<file path="src/rtl/edge_scan_if.sv">
// Command/status and pixel-cache handshake bundle for edge_scan_engine.
// master = controller + cache side, slave = the scan engine.
interface edge_scan_if #(
    parameter int unsigned COORD_W = 10,
    parameter int unsigned STEP_W  = 4,
    parameter int unsigned RUN_W   = 3
);
    logic               start;
    logic               abort;
    logic [1:0]         dir;
    logic [COORD_W-1:0] x0;
    logic [COORD_W-1:0] y0;
    logic [COORD_W-1:0] x1;
    logic [COORD_W-1:0] y1;
    logic [STEP_W-1:0]  step;
    logic [RUN_W-1:0]   min_run;
    logic               busy;
    logic               done;
    logic               found;
    logic [COORD_W-1:0] found_x;
    logic [COORD_W-1:0] found_y;
    logic               request;
    logic [COORD_W-1:0] req_x;
    logic [COORD_W-1:0] req_y;
    logic               pixel;
    logic               ready;

    modport master (
        output start, abort, dir, x0, y0, x1, y1, step, min_run, pixel, ready,
        input  busy, done, found, found_x, found_y, request, req_x, req_y
    );

    modport slave (
        input  start, abort, dir, x0, y0, x1, y1, step, min_run, pixel, ready,
        output busy, done, found, found_x, found_y, request, req_x, req_y
    );
endinterface

</file>
<file path="src/rtl/edge_scan_engine.sv">
// Raster edge finder: walks a window in one of four directions, fetching pixels one at a
// time from the cache, and reports the first run of min_run set pixels on a single line.
module edge_scan_engine #(
    parameter int unsigned COORD_W = 10,
    parameter int unsigned STEP_W  = 4,
    parameter int unsigned RUN_W   = 3
) (
    input logic        clk,
    input logic        reset,
    edge_scan_if.slave bus
);
    // One extra bit so stepping past either end of the coordinate range is seen, not aliased
    localparam int unsigned CW = COORD_W + 1;

    typedef enum logic [2:0] {IDLE, REQ, WAIT, EVAL, DONE} state_t;

    state_t             state, state_d;
    logic [CW-1:0]      inner, inner_d, outer, outer_d;
    logic [COORD_W-1:0] in_lo, in_lo_d, in_hi, in_hi_d, out_hi, out_hi_d;
    logic               vert, vert_d, dec, dec_d, invalid, invalid_d;
    logic [STEP_W-1:0]  step_q, step_d;
    logic [RUN_W-1:0]   min_q, min_d, run_q, run_d;
    logic [COORD_W-1:0] run_x, run_x_d, run_y, run_y_d;
    logic               pix_q, pix_d;
    logic               busy_q, busy_d, done_q, done_d, found_q, found_d, request_q, request_d;
    logic [COORD_W-1:0] found_x_q, found_x_d, found_y_q, found_y_d;
    logic [COORD_W-1:0] req_x_q, req_x_d, req_y_q, req_y_d;

    logic [COORD_W-1:0] cur_x_c, cur_y_c;
    logic [CW-1:0]      inner_nxt_c, outer_nxt_c;
    logic               inner_out_c, outer_out_c, hit_c;
    logic [RUN_W-1:0]   run_nxt_c;

    // Scan position, next-step bounds tests and run-length bookkeeping
    always_comb begin
        cur_x_c     = vert ? outer[COORD_W-1:0] : inner[COORD_W-1:0];
        cur_y_c     = vert ? inner[COORD_W-1:0] : outer[COORD_W-1:0];
        inner_nxt_c = dec ? inner - CW'(step_q) : inner + CW'(step_q);
        inner_out_c = dec ? (inner_nxt_c[COORD_W] || (inner_nxt_c < CW'(in_lo)))
                          : (inner_nxt_c > CW'(in_hi));
        outer_nxt_c = outer + CW'(1);
        outer_out_c = outer_nxt_c > CW'(out_hi);
        run_nxt_c   = pix_q ? ((run_q == '1) ? run_q : run_q + RUN_W'(1)) : '0;
        hit_c       = pix_q && (run_nxt_c >= min_q);
    end

    // Next-state and registered-output logic
    always_comb begin
        state_d   = state;
        inner_d   = inner;
        outer_d   = outer;
        in_lo_d   = in_lo;
        in_hi_d   = in_hi;
        out_hi_d  = out_hi;
        vert_d    = vert;
        dec_d     = dec;
        invalid_d = invalid;
        step_d    = step_q;
        min_d     = min_q;
        run_d     = run_q;
        run_x_d   = run_x;
        run_y_d   = run_y;
        pix_d     = pix_q;
        busy_d    = busy_q;
        done_d    = done_q;
        found_d   = found_q;
        found_x_d = found_x_q;
        found_y_d = found_y_q;
        request_d = request_q;
        req_x_d   = req_x_q;
        req_y_d   = req_y_q;

        case (state)
            IDLE, DONE: begin
                if (bus.start) begin
                    vert_d    = ~bus.dir[1];
                    dec_d     = ~bus.dir[0];
                    in_lo_d   = vert_d ? bus.y0 : bus.x0;
                    in_hi_d   = vert_d ? bus.y1 : bus.x1;
                    out_hi_d  = vert_d ? bus.x1 : bus.y1;
                    inner_d   = CW'(dec_d ? in_hi_d : in_lo_d);
                    outer_d   = CW'(vert_d ? bus.x0 : bus.y0);
                    step_d    = (bus.step == '0) ? STEP_W'(1) : bus.step;
                    min_d     = (bus.min_run == '0) ? RUN_W'(1) : bus.min_run;
                    invalid_d = (bus.x0 > bus.x1) || (bus.y0 > bus.y1);
                    run_d     = '0;
                    busy_d    = 1'b1;
                    done_d    = 1'b0;
                    found_d   = 1'b0;
                    found_x_d = '0;
                    found_y_d = '0;
                    state_d   = REQ;
                end
            end
            REQ: begin
                if (bus.abort || invalid) begin
                    busy_d  = 1'b0;
                    done_d  = 1'b1;
                    state_d = DONE;
                end else begin
                    request_d = 1'b1;
                    req_x_d   = cur_x_c;
                    req_y_d   = cur_y_c;
                    state_d   = WAIT;
                end
            end
            WAIT: begin
                if (bus.abort) begin
                    request_d = 1'b0;
                    busy_d    = 1'b0;
                    done_d    = 1'b1;
                    state_d   = DONE;
                end else if (bus.ready) begin
                    request_d = 1'b0;
                    pix_d     = bus.pixel;
                    state_d   = EVAL;
                end
            end
            EVAL: begin
                if (bus.abort) begin
                    busy_d  = 1'b0;
                    done_d  = 1'b1;
                    state_d = DONE;
                end else if (hit_c) begin
                    busy_d    = 1'b0;
                    done_d    = 1'b1;
                    found_d   = 1'b1;
                    found_x_d = (run_q == '0) ? cur_x_c : run_x;
                    found_y_d = (run_q == '0) ? cur_y_c : run_y;
                    state_d   = DONE;
                end else begin
                    if (pix_q && (run_q == '0)) begin
                        run_x_d = cur_x_c;
                        run_y_d = cur_y_c;
                    end
                    // Line wrap: restart the inner axis and never carry a run across lines
                    if (inner_out_c) begin
                        inner_d = CW'(dec ? in_hi : in_lo);
                        outer_d = outer_nxt_c;
                        run_d   = '0;
                        if (outer_out_c) begin
                            busy_d  = 1'b0;
                            done_d  = 1'b1;
                            state_d = DONE;
                        end else begin
                            state_d = REQ;
                        end
                    end else begin
                        inner_d = inner_nxt_c;
                        run_d   = run_nxt_c;
                        state_d = REQ;
                    end
                end
            end
            default: state_d = IDLE;
        endcase
    end

    always_ff @(posedge clk) begin
        if (reset) begin
            state     <= IDLE;
            inner     <= '0;
            outer     <= '0;
            in_lo     <= '0;
            in_hi     <= '0;
            out_hi    <= '0;
            vert      <= 1'b0;
            dec       <= 1'b0;
            invalid   <= 1'b0;
            step_q    <= '0;
            min_q     <= '0;
            run_q     <= '0;
            run_x     <= '0;
            run_y     <= '0;
            pix_q     <= 1'b0;
            busy_q    <= 1'b0;
            done_q    <= 1'b0;
            found_q   <= 1'b0;
            found_x_q <= '0;
            found_y_q <= '0;
            request_q <= 1'b0;
            req_x_q   <= '0;
            req_y_q   <= '0;
        end else begin
            state     <= state_d;
            inner     <= inner_d;
            outer     <= outer_d;
            in_lo     <= in_lo_d;
            in_hi     <= in_hi_d;
            out_hi    <= out_hi_d;
            vert      <= vert_d;
            dec       <= dec_d;
            invalid   <= invalid_d;
            step_q    <= step_d;
            min_q     <= min_d;
            run_q     <= run_d;
            run_x     <= run_x_d;
            run_y     <= run_y_d;
            pix_q     <= pix_d;
            busy_q    <= busy_d;
            done_q    <= done_d;
            found_q   <= found_d;
            found_x_q <= found_x_d;
            found_y_q <= found_y_d;
            request_q <= request_d;
            req_x_q   <= req_x_d;
            req_y_q   <= req_y_d;
        end
    end

    assign bus.busy    = busy_q;
    assign bus.done    = done_q;
    assign bus.found   = found_q;
    assign bus.found_x = found_x_q;
    assign bus.found_y = found_y_q;
    assign bus.request = request_q;
    assign bus.req_x   = req_x_q;
    assign bus.req_y   = req_y_q;
endmodule

</file>
<file path="src/flat_wrapper.sv">
// flat-port wrapper written by rule: the top's interface ports become plain ports
module edge_scan_engine_flat 
#(
    parameter int unsigned COORD_W = 10,
    parameter int unsigned STEP_W  = 4,
    parameter int unsigned RUN_W   = 3
)
  (clk, reset, bus_start, bus_abort, bus_dir, bus_x0, bus_y0, bus_x1, bus_y1, bus_step, bus_min_run, bus_pixel, bus_ready, bus_busy, bus_done, bus_found, bus_found_x, bus_found_y, bus_request, bus_req_x, bus_req_y);
  edge_scan_if #(.COORD_W(COORD_W), .STEP_W(STEP_W), .RUN_W(RUN_W)) bus_i ();
  input logic clk;
  input logic reset;
  input wire logic [$bits(bus_i.start)-1:0] bus_start;
  input wire logic [$bits(bus_i.abort)-1:0] bus_abort;
  input wire logic [$bits(bus_i.dir)-1:0] bus_dir;
  input wire logic [$bits(bus_i.x0)-1:0] bus_x0;
  input wire logic [$bits(bus_i.y0)-1:0] bus_y0;
  input wire logic [$bits(bus_i.x1)-1:0] bus_x1;
  input wire logic [$bits(bus_i.y1)-1:0] bus_y1;
  input wire logic [$bits(bus_i.step)-1:0] bus_step;
  input wire logic [$bits(bus_i.min_run)-1:0] bus_min_run;
  input wire logic [$bits(bus_i.pixel)-1:0] bus_pixel;
  input wire logic [$bits(bus_i.ready)-1:0] bus_ready;
  output wire logic [$bits(bus_i.busy)-1:0] bus_busy;
  output wire logic [$bits(bus_i.done)-1:0] bus_done;
  output wire logic [$bits(bus_i.found)-1:0] bus_found;
  output wire logic [$bits(bus_i.found_x)-1:0] bus_found_x;
  output wire logic [$bits(bus_i.found_y)-1:0] bus_found_y;
  output wire logic [$bits(bus_i.request)-1:0] bus_request;
  output wire logic [$bits(bus_i.req_x)-1:0] bus_req_x;
  output wire logic [$bits(bus_i.req_y)-1:0] bus_req_y;
  assign bus_i.start = bus_start;
  assign bus_i.abort = bus_abort;
  assign bus_i.dir = bus_dir;
  assign bus_i.x0 = bus_x0;
  assign bus_i.y0 = bus_y0;
  assign bus_i.x1 = bus_x1;
  assign bus_i.y1 = bus_y1;
  assign bus_i.step = bus_step;
  assign bus_i.min_run = bus_min_run;
  assign bus_i.pixel = bus_pixel;
  assign bus_i.ready = bus_ready;
  assign bus_busy = bus_i.busy;
  assign bus_done = bus_i.done;
  assign bus_found = bus_i.found;
  assign bus_found_x = bus_i.found_x;
  assign bus_found_y = bus_i.found_y;
  assign bus_request = bus_i.request;
  assign bus_req_x = bus_i.req_x;
  assign bus_req_y = bus_i.req_y;
  edge_scan_engine #(.COORD_W(COORD_W), .STEP_W(STEP_W), .RUN_W(RUN_W)) u_core (.clk(clk), .reset(reset), .bus(bus_i));
endmodule
</file>
<file path="config.mk">
export PLATFORM = asap7
export DESIGN_NAME = edge_scan_engine_flat
export DESIGN_NICKNAME = d
export VERILOG_FILES = /design/src/rtl/edge_scan_if.sv /design/src/rtl/edge_scan_engine.sv /design/src/flat_wrapper.sv
export SDC_FILE = /design/constraint.sdc
export NUM_CORES = 1
export LEC_CHECK = 0
export BUFFER_PORTS_ARGS = -buffer_cell BUFx2_ASAP7_75t_R
export CORE_MARGIN = 1.2
export CORE_UTILIZATION = 55
export CORNER = WC
export CTS_CLUSTER_DIAMETER = 50
export CTS_CLUSTER_SIZE = 25
export DETAILED_ROUTE_END_ITERATION = 16
export PLACE_DENSITY = 0.79
export SETUP_SLACK_MARGIN = 15.0
export SYNTH_ARGS = -nofsm -noshare
export SYNTH_HDL_FRONTEND = slang
export SYNTH_SLANG_ARGS = --single-unit
</file>
<file path="constraint.sdc">
# times in ps, capacitances in fF
create_clock -name clk -period 1010 [get_ports clk]
set_input_delay 101 -clock clk [delete_from_list [all_inputs] [get_ports clk]]
set_output_delay 101 -clock clk [all_outputs]
set_load 3 [all_outputs]
</file>
After elaboration in Yosys (flattened, before gate mapping)
Cells that the tools add are included.

$add $sub $neg: 4. $mul: 0. Div/mod/pow operators: 0. Order comparisons: 6. Eq/ne operators: 16. Shifts and indexed selects: 0. Multiplexer cells: 70. Bitwise gates (word level): 5. Reductions and logical operators: 23.

Operators by type and width (count): 2-to-1 mux 10 bit (15); 2-to-1 mux 11 bit (9); 2-to-1 mux 3 bit (15); one-hot mux 11 bit (2 select lines) (2); one-hot mux 10 bit (2 select lines) (2); greater-than comparator 11 x 10 -> 1 bit (2); greater-than comparator 10 bit (2); 2-to-1 mux 1 bit (20); one-hot mux 3 bit (4 select lines) (1); AND reduction 4 bit (3); adder 11 x 1 -> 11 bit (second input constant) (1); adder 11 x 4 -> 11 bit (1); less-than comparator 11 x 10 -> 1 bit (1); subtractor 11 x 4 -> 11 bit (1); != test 2 bit (second input constant) (5); logical NOT 3 bit (3); != test 4 x 2 -> 1 bit (second input constant) (2); one-hot mux 1 bit (4 select lines) (2); equality test 3 x 2 -> 1 bit (second input constant) (2); equality test 3 bit (second input constant) (2); != test 2 x 1 -> 1 bit (second input constant) (3); one-hot mux 3 bit (2 select lines) (1); AND reduction 2 bit (3); AND reduction 3 bit (2); other kinds (15) (24).

Bits in registers: 133. Latch bits: 0. Memory bits (writable): 0. Memory bits (read-only): 0. Bits of input ports: 55. Output and inout bits: 44. Memories kept: 0.

Logic depth before layout (Yosys ltp)
Gate-level depths: netlist of the first run.

Depth after elaboration: 9. Mapped depth: 21. Depth with buffers taken out: 17.

Worst setup path after synthesis of the first run
Ideal clock, no wire load.

Path kind: register to register. Start point: reg u_core.dec. End point: reg u_core.outer[1]. Library setup time: 27.3 ps. Arrival: 993.9 ps. Required time: 982.7 ps. Setup slack: -11.2 ps. Stages on the path, launching flop included: 22. Buffers on the path: 4. Path through: DFFHQNx1 BUFx3 INVx3 BUFx4f OR3x1 NAND2x1 FAx1 FAx1 INVx1 OR5x1 AND4x1 NAND3x1 AND2x2 XNOR2x2 AND5x1 AO31x2 AO221x1 AO221x1 BUFx6f NAND2x2 AO32x1 BUFx3.

Cells in the longest elaborated chain, start to end: 6. Elaborated cells between the ends (all ways): 7. Those cells by class: order compare (2); eq/ne (1); mux (2); reduce/logical (2).

RTL lines: start, declared (line edge_scan_engine.sv:20) `logic vert, vert_d, dec, dec_d, invalid, invalid_d;`; start signal, assigned (line edge_scan_engine.sv:168) `dec <= 1'b0;`; start signal, assigned (line edge_scan_engine.sv:192) `dec <= dec_d;`; 2-to-1 mux 11 bit (line edge_scan_engine.sv:38) `inner_nxt_c = dec ? inner - CW'(step_q) : inner + CW'(step_q);`; less-than comparator 11 x 10 -> 1 bit (line edge_scan_engine.sv:39) `inner_out_c = dec ? (inner_nxt_c[COORD_W] || (inner_nxt_c < CW'(in_lo)))`; logical OR 1 bit (line edge_scan_engine.sv:39); 2-to-1 mux 1 bit * (line edge_scan_engine.sv:39); != test 2 x 1 -> 1 bit (no line) *; AND reduction 5 bit (no line) *; end signal, assigned (line edge_scan_engine.sv:187) `outer <= outer_d;`; end, declared (line edge_scan_engine.sv:18) `logic [CW-1:0] inner, inner_d, outer, outer_d;`.

Mark *: on every way between the ends. The rest lies on a longest branch, timed or not. A chain may end at the register's enable or synchronous reset.

Worst setup path in the final report of the first run
Ends and elaborated chain as after synthesis.

==> impl_metrics.xml, run 1 <==
<?xml version="1.0" encoding="UTF-8"?>
<metrics>
  <group name="status">
    <metric name="status" unit="">completed</metric>
  </group>
  <group name="setup_path">
    <metric name="maximum_fanout_along_the_worst_path" unit="">10</metric>
    <metric name="crit_required" unit="ps">1111</metric>
    <metric name="critical_path_class" unit="">reg -&gt; reg</metric>
    <metric name="r2r-end" unit="">u_core.outer[1]</metric>
    <metric name="worst_r2r_startpoint" unit="">u_core.dec</metric>
    <metric name="critical_path.startpoint_type" unit="">register</metric>
    <metric name="timing.critical_path.to_type" unit="">register</metric>
    <metric name="worst_setup_slack_for_register_to_register_paths" unit="ps">48</metric>
    <metric name="worst_ep_arrival_time" unit="ps">1063</metric>
    <metric name="r2r.worst_path.cells" unit="">17</metric>
  </group>
  <group name="final_layout">
    <metric name="final-seq-area" unit="um^2">38.5</metric>
    <metric name="layout.cells.non_filler" unit="">1323</metric>
    <metric name="num-nets-final" unit="">1251</metric>
    <metric name="nFillCells" unit="">1288</metric>
    <metric name="multi_input_area" unit="um^2">83.3</metric>
    <metric name="finish.utilization" unit="%">59.3</metric>
    <metric name="synthesis_to_finish_area_growth" unit="%">5.71</metric>
    <metric name="antenna_cells" unit="">0</metric>
    <metric name="layout-drive-gt1-share" unit="%">40.1</metric>
  </group>
  <group name="pwr">
    <metric name="ir_worst_vdd" unit="V">0.00159</metric>
    <metric name="p_per_area" unit="nW/um^2">2930</metric>
    <metric name="power.static_leakage" unit="nW">1770</metric>
  </group>
  <group name="timing">
    <metric name="max_slew.worst_pin.slew" unit="ps">251</metric>
    <metric name="post-route-period-util" unit="%">95.3</metric>
    <metric name="period_needed" unit="ps">962</metric>
    <metric name="finalSetupTns" unit="ps">0</metric>
    <metric name="max_freq" unit="MHz">1040</metric>
    <metric name="slew_violations" unit="">0</metric>
    <metric name="worst_clock_skew_on_the_final_layout" unit="ps">9.38</metric>
    <metric name="hold_violation_total_from_the_final_report" unit="">0</metric>
    <metric name="slew_headroom" unit="%">21.5</metric>
    <metric name="setup_repair_after_global_routing_missed_its_margin" unit="">false</metric>
    <metric name="setup_viol" unit="">0</metric>
  </group>
  <group name="min_path">
    <metric name="hold_start" unit="">bus_start</metric>
    <metric name="min_delay_path_depth" unit="">3</metric>
    <metric name="worstHoldPathType" unit="">in -&gt; reg</metric>
    <metric name="hold-path-endpoint" unit="">u_core.state[1]</metric>
  </group>
  <group name="clocking">
    <metric name="postCtsHoldBufs" unit="">0</metric>
    <metric name="cts_buffer_depth" unit="">2</metric>
    <metric name="clockRootBuffer" unit="">BUFx4</metric>
    <metric name="clock_buffer_count_from_cts" unit="">17</metric>
    <metric name="clkLatencyLatePin" unit="ps">126</metric>
    <metric name="path_clk_slew" unit="ps">25</metric>
    <metric name="numClockSinks" unit="">132</metric>
    <metric name="htree_levels" unit="">4</metric>
    <metric name="tritoncts" unit="">done</metric>
  </group>
  <group name="floorplanning">
    <metric name="chipWidth" unit="um">18.3</metric>
    <metric name="placement_rows" unit="">58</metric>
    <metric name="die_area" unit="um^2">336</metric>
    <metric name="core" unit="um^2">249</metric>
    <metric name="starting_density_of_the_core" unit="%">56.1</metric>
    <metric name="floorplan.die.height" unit="um">18.3</metric>
    <metric name="io-pin-count" unit="">99</metric>
  </group>
  <group name="run">
    <metric name="max_cap_violations" unit="">0</metric>
  </group>
  <group name="yosys">
    <metric name="synthFlopType" unit="">DFFHQNx1</metric>
    <metric name="yosysTopAreaCell" unit="">DFFHQNx1</metric>
    <metric name="synth.net_count" unit="">1261</metric>
    <metric name="post_synth.cell_area_avg" unit="um^2">0.116</metric>
    <metric name="ys_warn_count" unit="">1</metric>
    <metric name="synth_top_cells_by_area" unit="">DFFHQNx1 (28%), OA211x2 (10%), BUFx2 (7.2%)</metric>
    <metric name="synthDistinctLibCells" unit="">49</metric>
    <metric name="yosys-top-cells-count" unit="">INVx1 (147), BUFx2 (137), DFFHQNx1 (132)</metric>
    <metric name="syn_area" unit="um^2">139</metric>
    <metric name="post_synth_inst_count" unit="">1204</metric>
    <metric name="synth-seq-cells" unit="">132</metric>
    <metric name="seq_area_frac_synth" unit="%">27.6</metric>
    <metric name="asyncSetResetFlopFracSynth" unit="%">0</metric>
    <metric name="synth_largest_type_area_fraction" unit="%">27.6</metric>
    <metric name="synth_most_common_cell" unit="">INVx1</metric>
  </group>
  <group name="grt">
    <metric name="grt_max_degree" unit="">63</metric>
    <metric name="grt_usage" unit="%">10.6</metric>
    <metric name="global_route_wire_length_before_repair" unit="mm">4.77</metric>
    <metric name="global_route.overflow_total" unit="">0</metric>
    <metric name="via_count_of_the_first_global_routing_pass" unit="">9449</metric>
  </group>
  <group name="drt">
    <metric name="route.detailed.wl_per_inst" unit="um">2.26</metric>
    <metric name="firstDrtPassIters" unit="">4</metric>
    <metric name="routedLengthm2" unit="mm">1.15</metric>
    <metric name="antenna_left" unit="">0</metric>
    <metric name="finalWirelength" unit="mm">2.99</metric>
    <metric name="drt_first_iter_violations" unit="">319</metric>
    <metric name="via_count" unit="">10600</metric>
    <metric name="vias_per_cell" unit="">7.97</metric>
    <metric name="routed-wl-m4" unit="um">334</metric>
    <metric name="detail_route.drc_violations" unit="">0</metric>
    <metric name="wl_m3" unit="mm">1.45</metric>
  </group>
  <group name="placement">
    <metric name="routabilityCongestion" unit="">0.560</metric>
    <metric name="dpl_cells" unit="">1291</metric>
    <metric name="hpwl" unit="mm">2.24</metric>
    <metric name="port_buffers" unit="">98</metric>
  </group>
</metrics>
where the power goes:
part	switching [mW]	total [mW]	leakage [nW]	internal, mW
Combinational	0.0715	0.143	1290	0.0700
Sequential	0.0113	0.145	352	0.134
Clock	0.0577	0.143	122	0.0856
worst max-delay path: stages (launching register included):
cell and delay (ps):
DFFHQNx1 94, INVx3 20, OR3x1 60, NAND2x1 33
FAx1 52, FAx1 58, BUFx2 57, OR5x1 40
AND4x1 58, AO21x1 45, AND2x2 43, XNOR2x2 54
AND5x1 37, AO31x2 29, AO221x1 64, AO221x2 85
NAND2x2 48, AO32x1 56
per-layer routing:
layer / global-route usage (%) / vias to the layer above / part of all wire (%)
M4: 2.76 / 64 / 11
M7: 0 / - / 0
M2: 25.4 / 5677 / 39
M3: 21.3 / 705 / 48
M5: 2.06 / 0 / 1.8
M1: - / 4104 / -
M6: 0 / 0 / 0
cell type report:
type | count | area share, %
clock buffer | 22 | 3.30
tap | 116 | 2.30
inverter | 148 | 4.43
clock inverter | 10 | 1.45
timing repair buffer | 118 | 5.87
sequential | 132 | 26.1
multi-input combinational | 777 | 56.5
stage by stage:
step / instance area (um^2) / power (mW) / hold slack (ps) / setup WS, ps
floorplan: 139 / 0.274 / 81.3 / 17.5
global placement: 140 / 0.289 / 85.5 / 61.0
detailed placement: 140 / 0.290 / 84.9 / 49.3
CTS: 147 / 0.430 / 21.4 / 44.8
global route: 147 / 0.443 / 20.7 / 19.2
finish: 147 / 0.431 / 24.6 / 47.9
registers in the layout, indices dropped and copies added, names as in the netlist:
name                cells
u_core.run_q            3
u_core.pix_q            1
u_core.outer           11
u_core.state            3
u_core.in_lo           10
u_core.in_hi           10
u_core.bus.busy         1
u_core.dec              1
u_core.out_hi          10
u_core.bus.req_y       10
u_core.min_q            3
u_core.invalid          1
u_core.step_q           4
u_core.run_y           10
u_core.inner           10
u_core.bus.done         1
u_core.bus.request      1
u_core.vert             1
u_core.bus.req_x       10
u_core.bus.found        1
u_core.bus.found_y     10
u_core.run_x           10
u_core.bus.found_x     10
kinds of logic after synthesis:
group                    after synthesis  share of synthesized area, %
XOR/XNOR                              27                          3.13
flip-flops                           132                          27.6
buffers and inverters                295                          12.6
AO/OA/AOI/OAI                        370                          31.0
AND/OR/NAND/NOR                      362                          23.8
adder cells (fa/ha/maj)               18                          1.80
repair_timing:
item,in CTS,in global routing
setup buffers,0,0
resized for setup,0,2
setup endpoints to repair,0,12
hold endpoints to repair,0,0
layout by cell type (no fill, tap or decap), types with 26 or more instances in the layout:
master / n
AND2x2: 37
AND4x1: 33
AO21x1: 78
AOI211x1: 29
BUFx2: 115
DFFHQNx1: 131
INVx1: 146
NAND2x1: 112
NOR2x1: 61
OA211x2: 119
OA21x2: 82
OR2x2: 26
OR3x1: 44
how the worst max path moves through the flow:
| stage | startpoint | end | depth (start not counted) |
|---|---|---|---|
| global placement | u_core.dec | u_core.outer[1] | 17 |
| global route | u_core.dec | u_core.outer[1] | 17 |
| finish | u_core.dec | u_core.outer[1] | 17 |
| CTS | u_core.dec | u_core.outer[1] | 17 |
| floorplan | u_core.dec | u_core.outer[1] | 20 |
| detailed placement | u_core.dec | u_core.outer[1] | 17 |
Note: power is estimated with default switching activity, not from simulation.
==> inputs of run 2 (changes only) <==
--- a/config.mk
+++ b/config.mk
@@ -6,6 +6,7 @@
 export NUM_CORES = 1
 export LEC_CHECK = 0
 export BUFFER_PORTS_ARGS = -buffer_cell BUFx2_ASAP7_75t_R
+export CORE_ASPECT_RATIO = 0.7
 export CORE_MARGIN = 1.2
 export CORE_UTILIZATION = 55
 export CORNER = WC
==> impl_metrics.xml, run 2 (synthesis gave the netlist of run 1 again) <==
<?xml version="1.0" encoding="UTF-8"?>
<metrics>
  <group name="drt">
    <metric name="via_count" unit="">10800</metric>
    <metric name="vias_per_cell" unit="">8.24</metric>
    <metric name="detail_route.drc_violations" unit="">0</metric>
    <metric name="drt_first_iter_violations" unit="">374</metric>
    <metric name="firstDrtPassIters" unit="">4</metric>
    <metric name="finalWirelength" unit="mm">3.14</metric>
    <metric name="route.detailed.wl_per_inst" unit="um">2.41</metric>
    <metric name="antenna_left" unit="">0</metric>
  </group>
  <group name="setup_path">
    <metric name="crit_required" unit="ps">1112</metric>
    <metric name="critical_path.startpoint_type" unit="">register</metric>
    <metric name="timing.critical_path.to_type" unit="">register</metric>
    <metric name="path_common_cell" unit="">FAx1</metric>
    <metric name="maximum_fanout_along_the_worst_path" unit="">10</metric>
    <metric name="worst_r2r_startpoint" unit="">u_core.dec</metric>
    <metric name="critical_path.slowest_cell" unit="">DFFHQNx1</metric>
    <metric name="cp_slowest_stage_delay" unit="ps">96</metric>
    <metric name="critical_path_class" unit="">reg -&gt; reg</metric>
    <metric name="worst_ep_arrival_time" unit="ps">1069</metric>
    <metric name="critical_path_cell_by_cell" unit="">INVx3, OR3x1, NAND2x1, FAx1, FAx1, BUFx2, OR5x1, AND4x1, AO21x1, AND2x2, XNOR2x2, AND5x1, AO31x2, AO221x1, AO221x2, NAND2x2, AO32x1</metric>
    <metric name="worst_setup_slack_for_register_to_register_paths" unit="ps">43</metric>
    <metric name="r2r-end" unit="">u_core.outer[1]</metric>
    <metric name="r2r.worst_path.cells" unit="">17</metric>
  </group>
  <group name="timing">
    <metric name="finalSetupTns" unit="ps">0</metric>
    <metric name="period_needed" unit="ps">967</metric>
    <metric name="max_slew.worst_pin.slew" unit="ps">266</metric>
    <metric name="worst_clock_skew_on_the_final_layout" unit="ps">8.35</metric>
    <metric name="slew_headroom" unit="%">16.8</metric>
    <metric name="slew_violations" unit="">0</metric>
    <metric name="setup_repair_after_global_routing_missed_its_margin" unit="">false</metric>
    <metric name="final.setup.worst_slack" unit="ps">43.2</metric>
    <metric name="post-route-period-util" unit="%">95.7</metric>
    <metric name="holdWs" unit="ps">22.9</metric>
    <metric name="setup_viol" unit="">0</metric>
    <metric name="max_freq" unit="MHz">1030</metric>
    <metric name="hold_violation_total_from_the_final_report" unit="">0</metric>
  </group>
  <group name="final_layout">
    <metric name="commonest_non_fill_non_tap_cell_in_the_layout" unit="">INVx1</metric>
    <metric name="final_cell_mix" unit="">INVx1 (146), DFFHQNx1 (131), OA211x2 (119)</metric>
    <metric name="largest_register_ffs" unit="">11</metric>
    <metric name="finish.utilization" unit="%">59.6</metric>
    <metric name="synthesis_to_finish_area_growth" unit="%">4.97</metric>
    <metric name="num-nets-final" unit="">1253</metric>
    <metric name="final-seq-area" unit="um^2">38.5</metric>
    <metric name="multi_input_area" unit="um^2">83.3</metric>
    <metric name="top_register" unit="">u_core.outer</metric>
    <metric name="layout.cells.non_filler" unit="">1305</metric>
    <metric name="layout_cell_area_excl_fill" unit="um^2">146</metric>
    <metric name="antenna_cells" unit="">0</metric>
    <metric name="layout-drive-gt1-share" unit="%">40.3</metric>
    <metric name="nFillCells" unit="">1241</metric>
  </group>
  <group name="clocking">
    <metric name="postCtsHoldBufs" unit="">0</metric>
    <metric name="clock_buffer_count_from_cts" unit="">17</metric>
    <metric name="htree_levels" unit="">4</metric>
    <metric name="cts_buffer_depth" unit="">2</metric>
    <metric name="path_clk_slew" unit="ps">25</metric>
    <metric name="tritoncts" unit="">done</metric>
    <metric name="numClockSinks" unit="">132</metric>
    <metric name="clkLatencyLatePin" unit="ps">127</metric>
    <metric name="clockRootBuffer" unit="">BUFx4</metric>
  </group>
  <group name="grt">
    <metric name="via_count_of_the_first_global_routing_pass" unit="">9254</metric>
    <metric name="global_route_wire_length_before_repair" unit="mm">4.86</metric>
    <metric name="global_route.overflow_total" unit="">0</metric>
    <metric name="grt_usage" unit="%">11.2</metric>
    <metric name="grt_max_degree" unit="">53</metric>
  </group>
  <group name="run">
    <metric name="max_cap_violations" unit="">0</metric>
  </group>
  <group name="floorplanning">
    <metric name="core" unit="um^2">246</metric>
    <metric name="chipWidth" unit="um">21.4</metric>
    <metric name="starting_density_of_the_core" unit="%">56.7</metric>
    <metric name="die_area" unit="um^2">337</metric>
    <metric name="io-pin-count" unit="">99</metric>
    <metric name="placement_rows" unit="">48</metric>
    <metric name="floorplan.die.height" unit="um">15.7</metric>
  </group>
  <group name="status">
    <metric name="status" unit="">completed</metric>
  </group>
  <group name="placement">
    <metric name="port_buffers" unit="">98</metric>
    <metric name="routabilityCongestion" unit="">0.608</metric>
    <metric name="post-place-ws" unit="ps">34.7</metric>
    <metric name="placedInstanceArea" unit="um^2">140</metric>
    <metric name="dpl_cells" unit="">1271</metric>
    <metric name="hpwl" unit="mm">2.34</metric>
  </group>
  <group name="pwr">
    <metric name="ir_worst_vdd" unit="V">0.00114</metric>
    <metric name="power.static_leakage" unit="nW">1780</metric>
    <metric name="p_per_area" unit="nW/um^2">2990</metric>
    <metric name="power" unit="mW">0.437</metric>
  </group>
  <group name="min_path">
    <metric name="min_delay_path_depth" unit="">3</metric>
    <metric name="hold_start" unit="">bus_start</metric>
    <metric name="hold-path-endpoint" unit="">u_core.state[1]</metric>
    <metric name="worstHoldPathType" unit="">in -&gt; reg</metric>
  </group>
</metrics>
## run 2: layer usage
layer  up-vias  wire, um  track usage, %
M1        4107         -               -
M4          75       502            4.75
M7           -         0               0
M5           0        58            1.91
M6           0         0               0
M3         857      1280            18.5
M2        5719      1300            29.9
## run 2: cell type report
| cell class | instances | area share (%) |
|---|---|---|
| flip-flops and latches | 132 | 26.3 |
| well taps | 96 | 1.91 |
| multi-input cells | 777 | 56.9 |
| clock inverters | 9 | 0.737 |
| repair buffers | 120 | 6.02 |
| inverters | 148 | 4.46 |
| clock buffers | 23 | 3.62 |
## run 2: repair_timing
item | in CTS | in global routing
setup buffers | 0 | 2
gates resized for setup | 0 | 3
setup endpoints to repair | 0 | 18
## run 2: report_power, final
part	switching, mW	leakage, nW	internal [mW]	total [mW]
clock network	0.0558	127	0.0917	0.148
registers	0.0116	352	0.134	0.146
logic	0.0724	1300	0.0702	0.144
## run 2: worst max-delay path by stage
stage	start	to	slack, ps	depth (start not counted)
floorplan	u_core.dec	u_core.outer[1]	18	20
global placement	u_core.step_q[0]	u_core.outer[1]	54	16
detailed placement	u_core.step_q[0]	u_core.outer[1]	35	16
CTS	u_core.step_q[0]	u_core.outer[1]	32	16
global route	u_core.dec	u_core.outer[1]	18	17
finish	u_core.dec	u_core.outer[1]	43	17
## run 2: worst max-delay path: cells and delay by family, from the launching register on
family                     cells  cell delay (ps)
and+or+nand+nor                7              321
adders and majority gates      2              111
AOI/OAI and AO/OA              5              278
xor gates and xnor gates       1               54
DFF                            1               96
buffers and inverters          2               78
==> inputs of run 3 (changes only) <==
--- a/config.mk
+++ b/config.mk
@@ -8,12 +8,12 @@
 export BUFFER_PORTS_ARGS = -buffer_cell BUFx2_ASAP7_75t_R
 export CORE_ASPECT_RATIO = 0.7
 export CORE_MARGIN = 1.2
-export CORE_UTILIZATION = 55
+export CORE_UTILIZATION = 34
 export CORNER = WC
 export CTS_CLUSTER_DIAMETER = 50
 export CTS_CLUSTER_SIZE = 25
 export DETAILED_ROUTE_END_ITERATION = 16
-export PLACE_DENSITY = 0.79
+export PLACE_DENSITY = 0.54
 export SETUP_SLACK_MARGIN = 15.0
 export SYNTH_ARGS = -nofsm -noshare
 export SYNTH_HDL_FRONTEND = slang
==> impl_metrics.xml, run 3 (synthesis gave the netlist of run 1 again) <==
<?xml version="1.0" encoding="UTF-8"?>
<metrics>
  <group name="status">
    <metric name="status" unit="">completed</metric>
  </group>
  <group name="final_layout">
    <metric name="layout.cells.non_filler" unit="">1334</metric>
    <metric name="num-nets-final" unit="">1254</metric>
    <metric name="synthesis_to_finish_area_growth" unit="%">6.76</metric>
    <metric name="final_cell_mix" unit="">INVx1 (146), DFFHQNx1 (131), BUFx2 (120)</metric>
    <metric name="multi_input_area" unit="um^2">83.3</metric>
    <metric name="antenna_cells" unit="">0</metric>
    <metric name="layout-drive-gt1-share" unit="%">40.2</metric>
    <metric name="layout_cell_area_excl_fill" unit="um^2">149</metric>
    <metric name="nFillCells" unit="">2005</metric>
    <metric name="final-seq-area" unit="um^2">38.5</metric>
    <metric name="commonest_non_fill_non_tap_cell_in_the_layout" unit="">INVx1</metric>
    <metric name="finish.utilization" unit="%">36.8</metric>
    <metric name="largest_register_ffs" unit="">11</metric>
    <metric name="top_register" unit="">u_core.outer</metric>
  </group>
  <group name="setup_path">
    <metric name="crit_required" unit="ps">1099</metric>
    <metric name="critical_path_class" unit="">reg -&gt; reg</metric>
    <metric name="critical_path.slowest_cell" unit="">DFFHQNx1</metric>
    <metric name="worst_r2r_startpoint" unit="">u_core.step_q[0]</metric>
    <metric name="critical_path_cell_by_cell" unit="">OR3x1, NAND2x1, FAx1, FAx1, BUFx2, OR5x1, AND4x1, AO21x1, AND2x2, XNOR2x2, AND5x1, AO31x2, AO221x1, AO221x2, NAND2x2, AO32x1</metric>
    <metric name="r2r.worst_path.cells" unit="">16</metric>
    <metric name="critical_path.startpoint_type" unit="">register</metric>
    <metric name="timing.critical_path.to_type" unit="">register</metric>
    <metric name="cp_slowest_stage_delay" unit="ps">109</metric>
    <metric name="r2r-end" unit="">u_core.outer[1]</metric>
    <metric name="critPathTopFamily" unit="">simple AND/OR/NAND/NOR gates</metric>
    <metric name="path_common_cell" unit="">FAx1</metric>
    <metric name="buf_inv_stages_crit_path" unit="">1</metric>
    <metric name="maximum_fanout_along_the_worst_path" unit="">10</metric>
    <metric name="worst_setup_slack_for_register_to_register_paths" unit="ps">36</metric>
    <metric name="worst_ep_arrival_time" unit="ps">1063</metric>
  </group>
  <group name="drt">
    <metric name="routedLengthm2" unit="mm">1.69</metric>
    <metric name="routed-wl-m4" unit="um">323</metric>
    <metric name="wl_m3" unit="mm">1.44</metric>
    <metric name="detail_route.drc_violations" unit="">0</metric>
    <metric name="finalWirelength" unit="mm">3.53</metric>
    <metric name="firstDrtPassIters" unit="">4</metric>
    <metric name="via_count" unit="">10800</metric>
    <metric name="route.detailed.wl_per_inst" unit="um">2.65</metric>
    <metric name="vias_per_cell" unit="">8.09</metric>
    <metric name="drt_first_iter_violations" unit="">245</metric>
    <metric name="antenna_left" unit="">0</metric>
  </group>
  <group name="timing">
    <metric name="finalSetupTns" unit="ps">0</metric>
    <metric name="max_freq" unit="MHz">1030</metric>
    <metric name="setup_repair_after_global_routing_missed_its_margin" unit="">false</metric>
    <metric name="slew_headroom" unit="%">13.6</metric>
    <metric name="slew_violations" unit="">0</metric>
    <metric name="holdWs" unit="ps">35.6</metric>
    <metric name="final.setup.worst_slack" unit="ps">36.3</metric>
    <metric name="max_slew.worst_pin.slew" unit="ps">277</metric>
    <metric name="setup_viol" unit="">0</metric>
    <metric name="hold_violation_total_from_the_final_report" unit="">0</metric>
    <metric name="post-route-period-util" unit="%">96.4</metric>
    <metric name="period_needed" unit="ps">974</metric>
    <metric name="worst_clock_skew_on_the_final_layout" unit="ps">9.29</metric>
  </group>
  <group name="placement">
    <metric name="routabilityCongestion" unit="">0.584</metric>
    <metric name="placedInstanceArea" unit="um^2">141</metric>
    <metric name="hpwl" unit="mm">2.64</metric>
    <metric name="port_buffers" unit="">98</metric>
    <metric name="dpl_cells" unit="">1302</metric>
    <metric name="post-place-ws" unit="ps">35.7</metric>
  </group>
  <group name="floorplanning">
    <metric name="die_area" unit="um^2">514</metric>
    <metric name="floorplan.die.height" unit="um">19.3</metric>
    <metric name="placement_rows" unit="">62</metric>
    <metric name="starting_density_of_the_core" unit="%">34.5</metric>
    <metric name="chipWidth" unit="um">26.6</metric>
    <metric name="core" unit="um^2">404</metric>
    <metric name="io-pin-count" unit="">99</metric>
  </group>
  <group name="grt">
    <metric name="grt_use_m2" unit="%">22.3</metric>
    <metric name="m3_track_demand_over_resource" unit="%">13.6</metric>
    <metric name="gr-usage-m4" unit="%">2.76</metric>
    <metric name="via_count_of_the_first_global_routing_pass" unit="">9224</metric>
    <metric name="grt_most_used_layer" unit="">M2</metric>
    <metric name="global_route.overflow_total" unit="">0</metric>
    <metric name="grt_usage" unit="%">8.22</metric>
    <metric name="global_route_wire_length_before_repair" unit="mm">5.26</metric>
    <metric name="grt_max_degree" unit="">67</metric>
  </group>
  <group name="pwr">
    <metric name="ir_worst_vdd" unit="V">0.00127</metric>
    <metric name="power.static_leakage" unit="nW">1810</metric>
    <metric name="power" unit="mW">0.474</metric>
    <metric name="p_per_area" unit="nW/um^2">3190</metric>
  </group>
  <group name="run">
    <metric name="max_cap_violations" unit="">0</metric>
  </group>
  <group name="clocking">
    <metric name="tritoncts" unit="">done</metric>
    <metric name="path_clk_slew" unit="ps">19</metric>
    <metric name="postCtsHoldBufs" unit="">0</metric>
    <metric name="cts_setup_buffers" unit="">0</metric>
    <metric name="htree_levels" unit="">4</metric>
    <metric name="clockRootBuffer" unit="">BUFx8</metric>
    <metric name="clock_buffer_count_from_cts" unit="">17</metric>
    <metric name="cts_buffer_depth" unit="">2</metric>
    <metric name="clkLatencyLatePin" unit="ps">116</metric>
    <metric name="numClockSinks" unit="">132</metric>
  </group>
  <group name="min_path">
    <metric name="hold_start" unit="">bus_start</metric>
    <metric name="min_delay_path_depth" unit="">3</metric>
    <metric name="hold-path-endpoint" unit="">u_core.state[1]</metric>
    <metric name="worstHoldPathType" unit="">in -&gt; reg</metric>
  </group>
</metrics>
run 3: cell types whose count changed in the layout (fill, tap and decap cells not counted), sizes merged:
cell and change:
BUF +1
run 3: tightest hold or removal path, cell delays in order:
cell and delay, ps:
BUFx2 30, NOR2x1 22, AOI211x1 16
run 3: worst max-delay path by stage:
stage | cells after the start | endpoint | slack (ps) | from
4_1_cts | 16 | u_core.outer[1] | 29 | u_core.step_q[0]
5_1_grt | 17 | u_core.inner[3] | 18 | u_core.step_q[0]
3_5_place_dp | 16 | u_core.outer[1] | 36 | u_core.step_q[0]
3_3_place_gp | 16 | u_core.outer[1] | 49 | u_core.step_q[0]
6_report | 16 | u_core.outer[1] | 36 | u_core.step_q[0]
2_1_floorplan | 20 | u_core.outer[1] | 18 | u_core.dec
run 3: area by class of cell:
type                    count  area share [%]
multi-input cells         777            56.0
flip-flops and latches    132            25.9
repair buffers            121            5.94
inverters                 148            4.39
clock inverters             9           0.755
clock buffers              23            4.64
well taps                 124            2.43
run 3: metal layers:
metal,up-vias,share of wire (%)
M6,0,0
M5,0,2.4
M4,85,9.1
M7,-,0
M3,626,41
M2,5965,48
M1,4110,-
run 3: repair_timing:
item                                    CTS  global route
endpoints found under the setup margin    0             4
hold endpoints to repair                  0             0
gates resized for setup                   0             1
run 3: where the power goes:
group	switching, mW	leakage (nW)	internal (mW)
Sequential	0.0118	352	0.134
Clock	0.0628	167	0.120
Combinational	0.0736	1300	0.0703
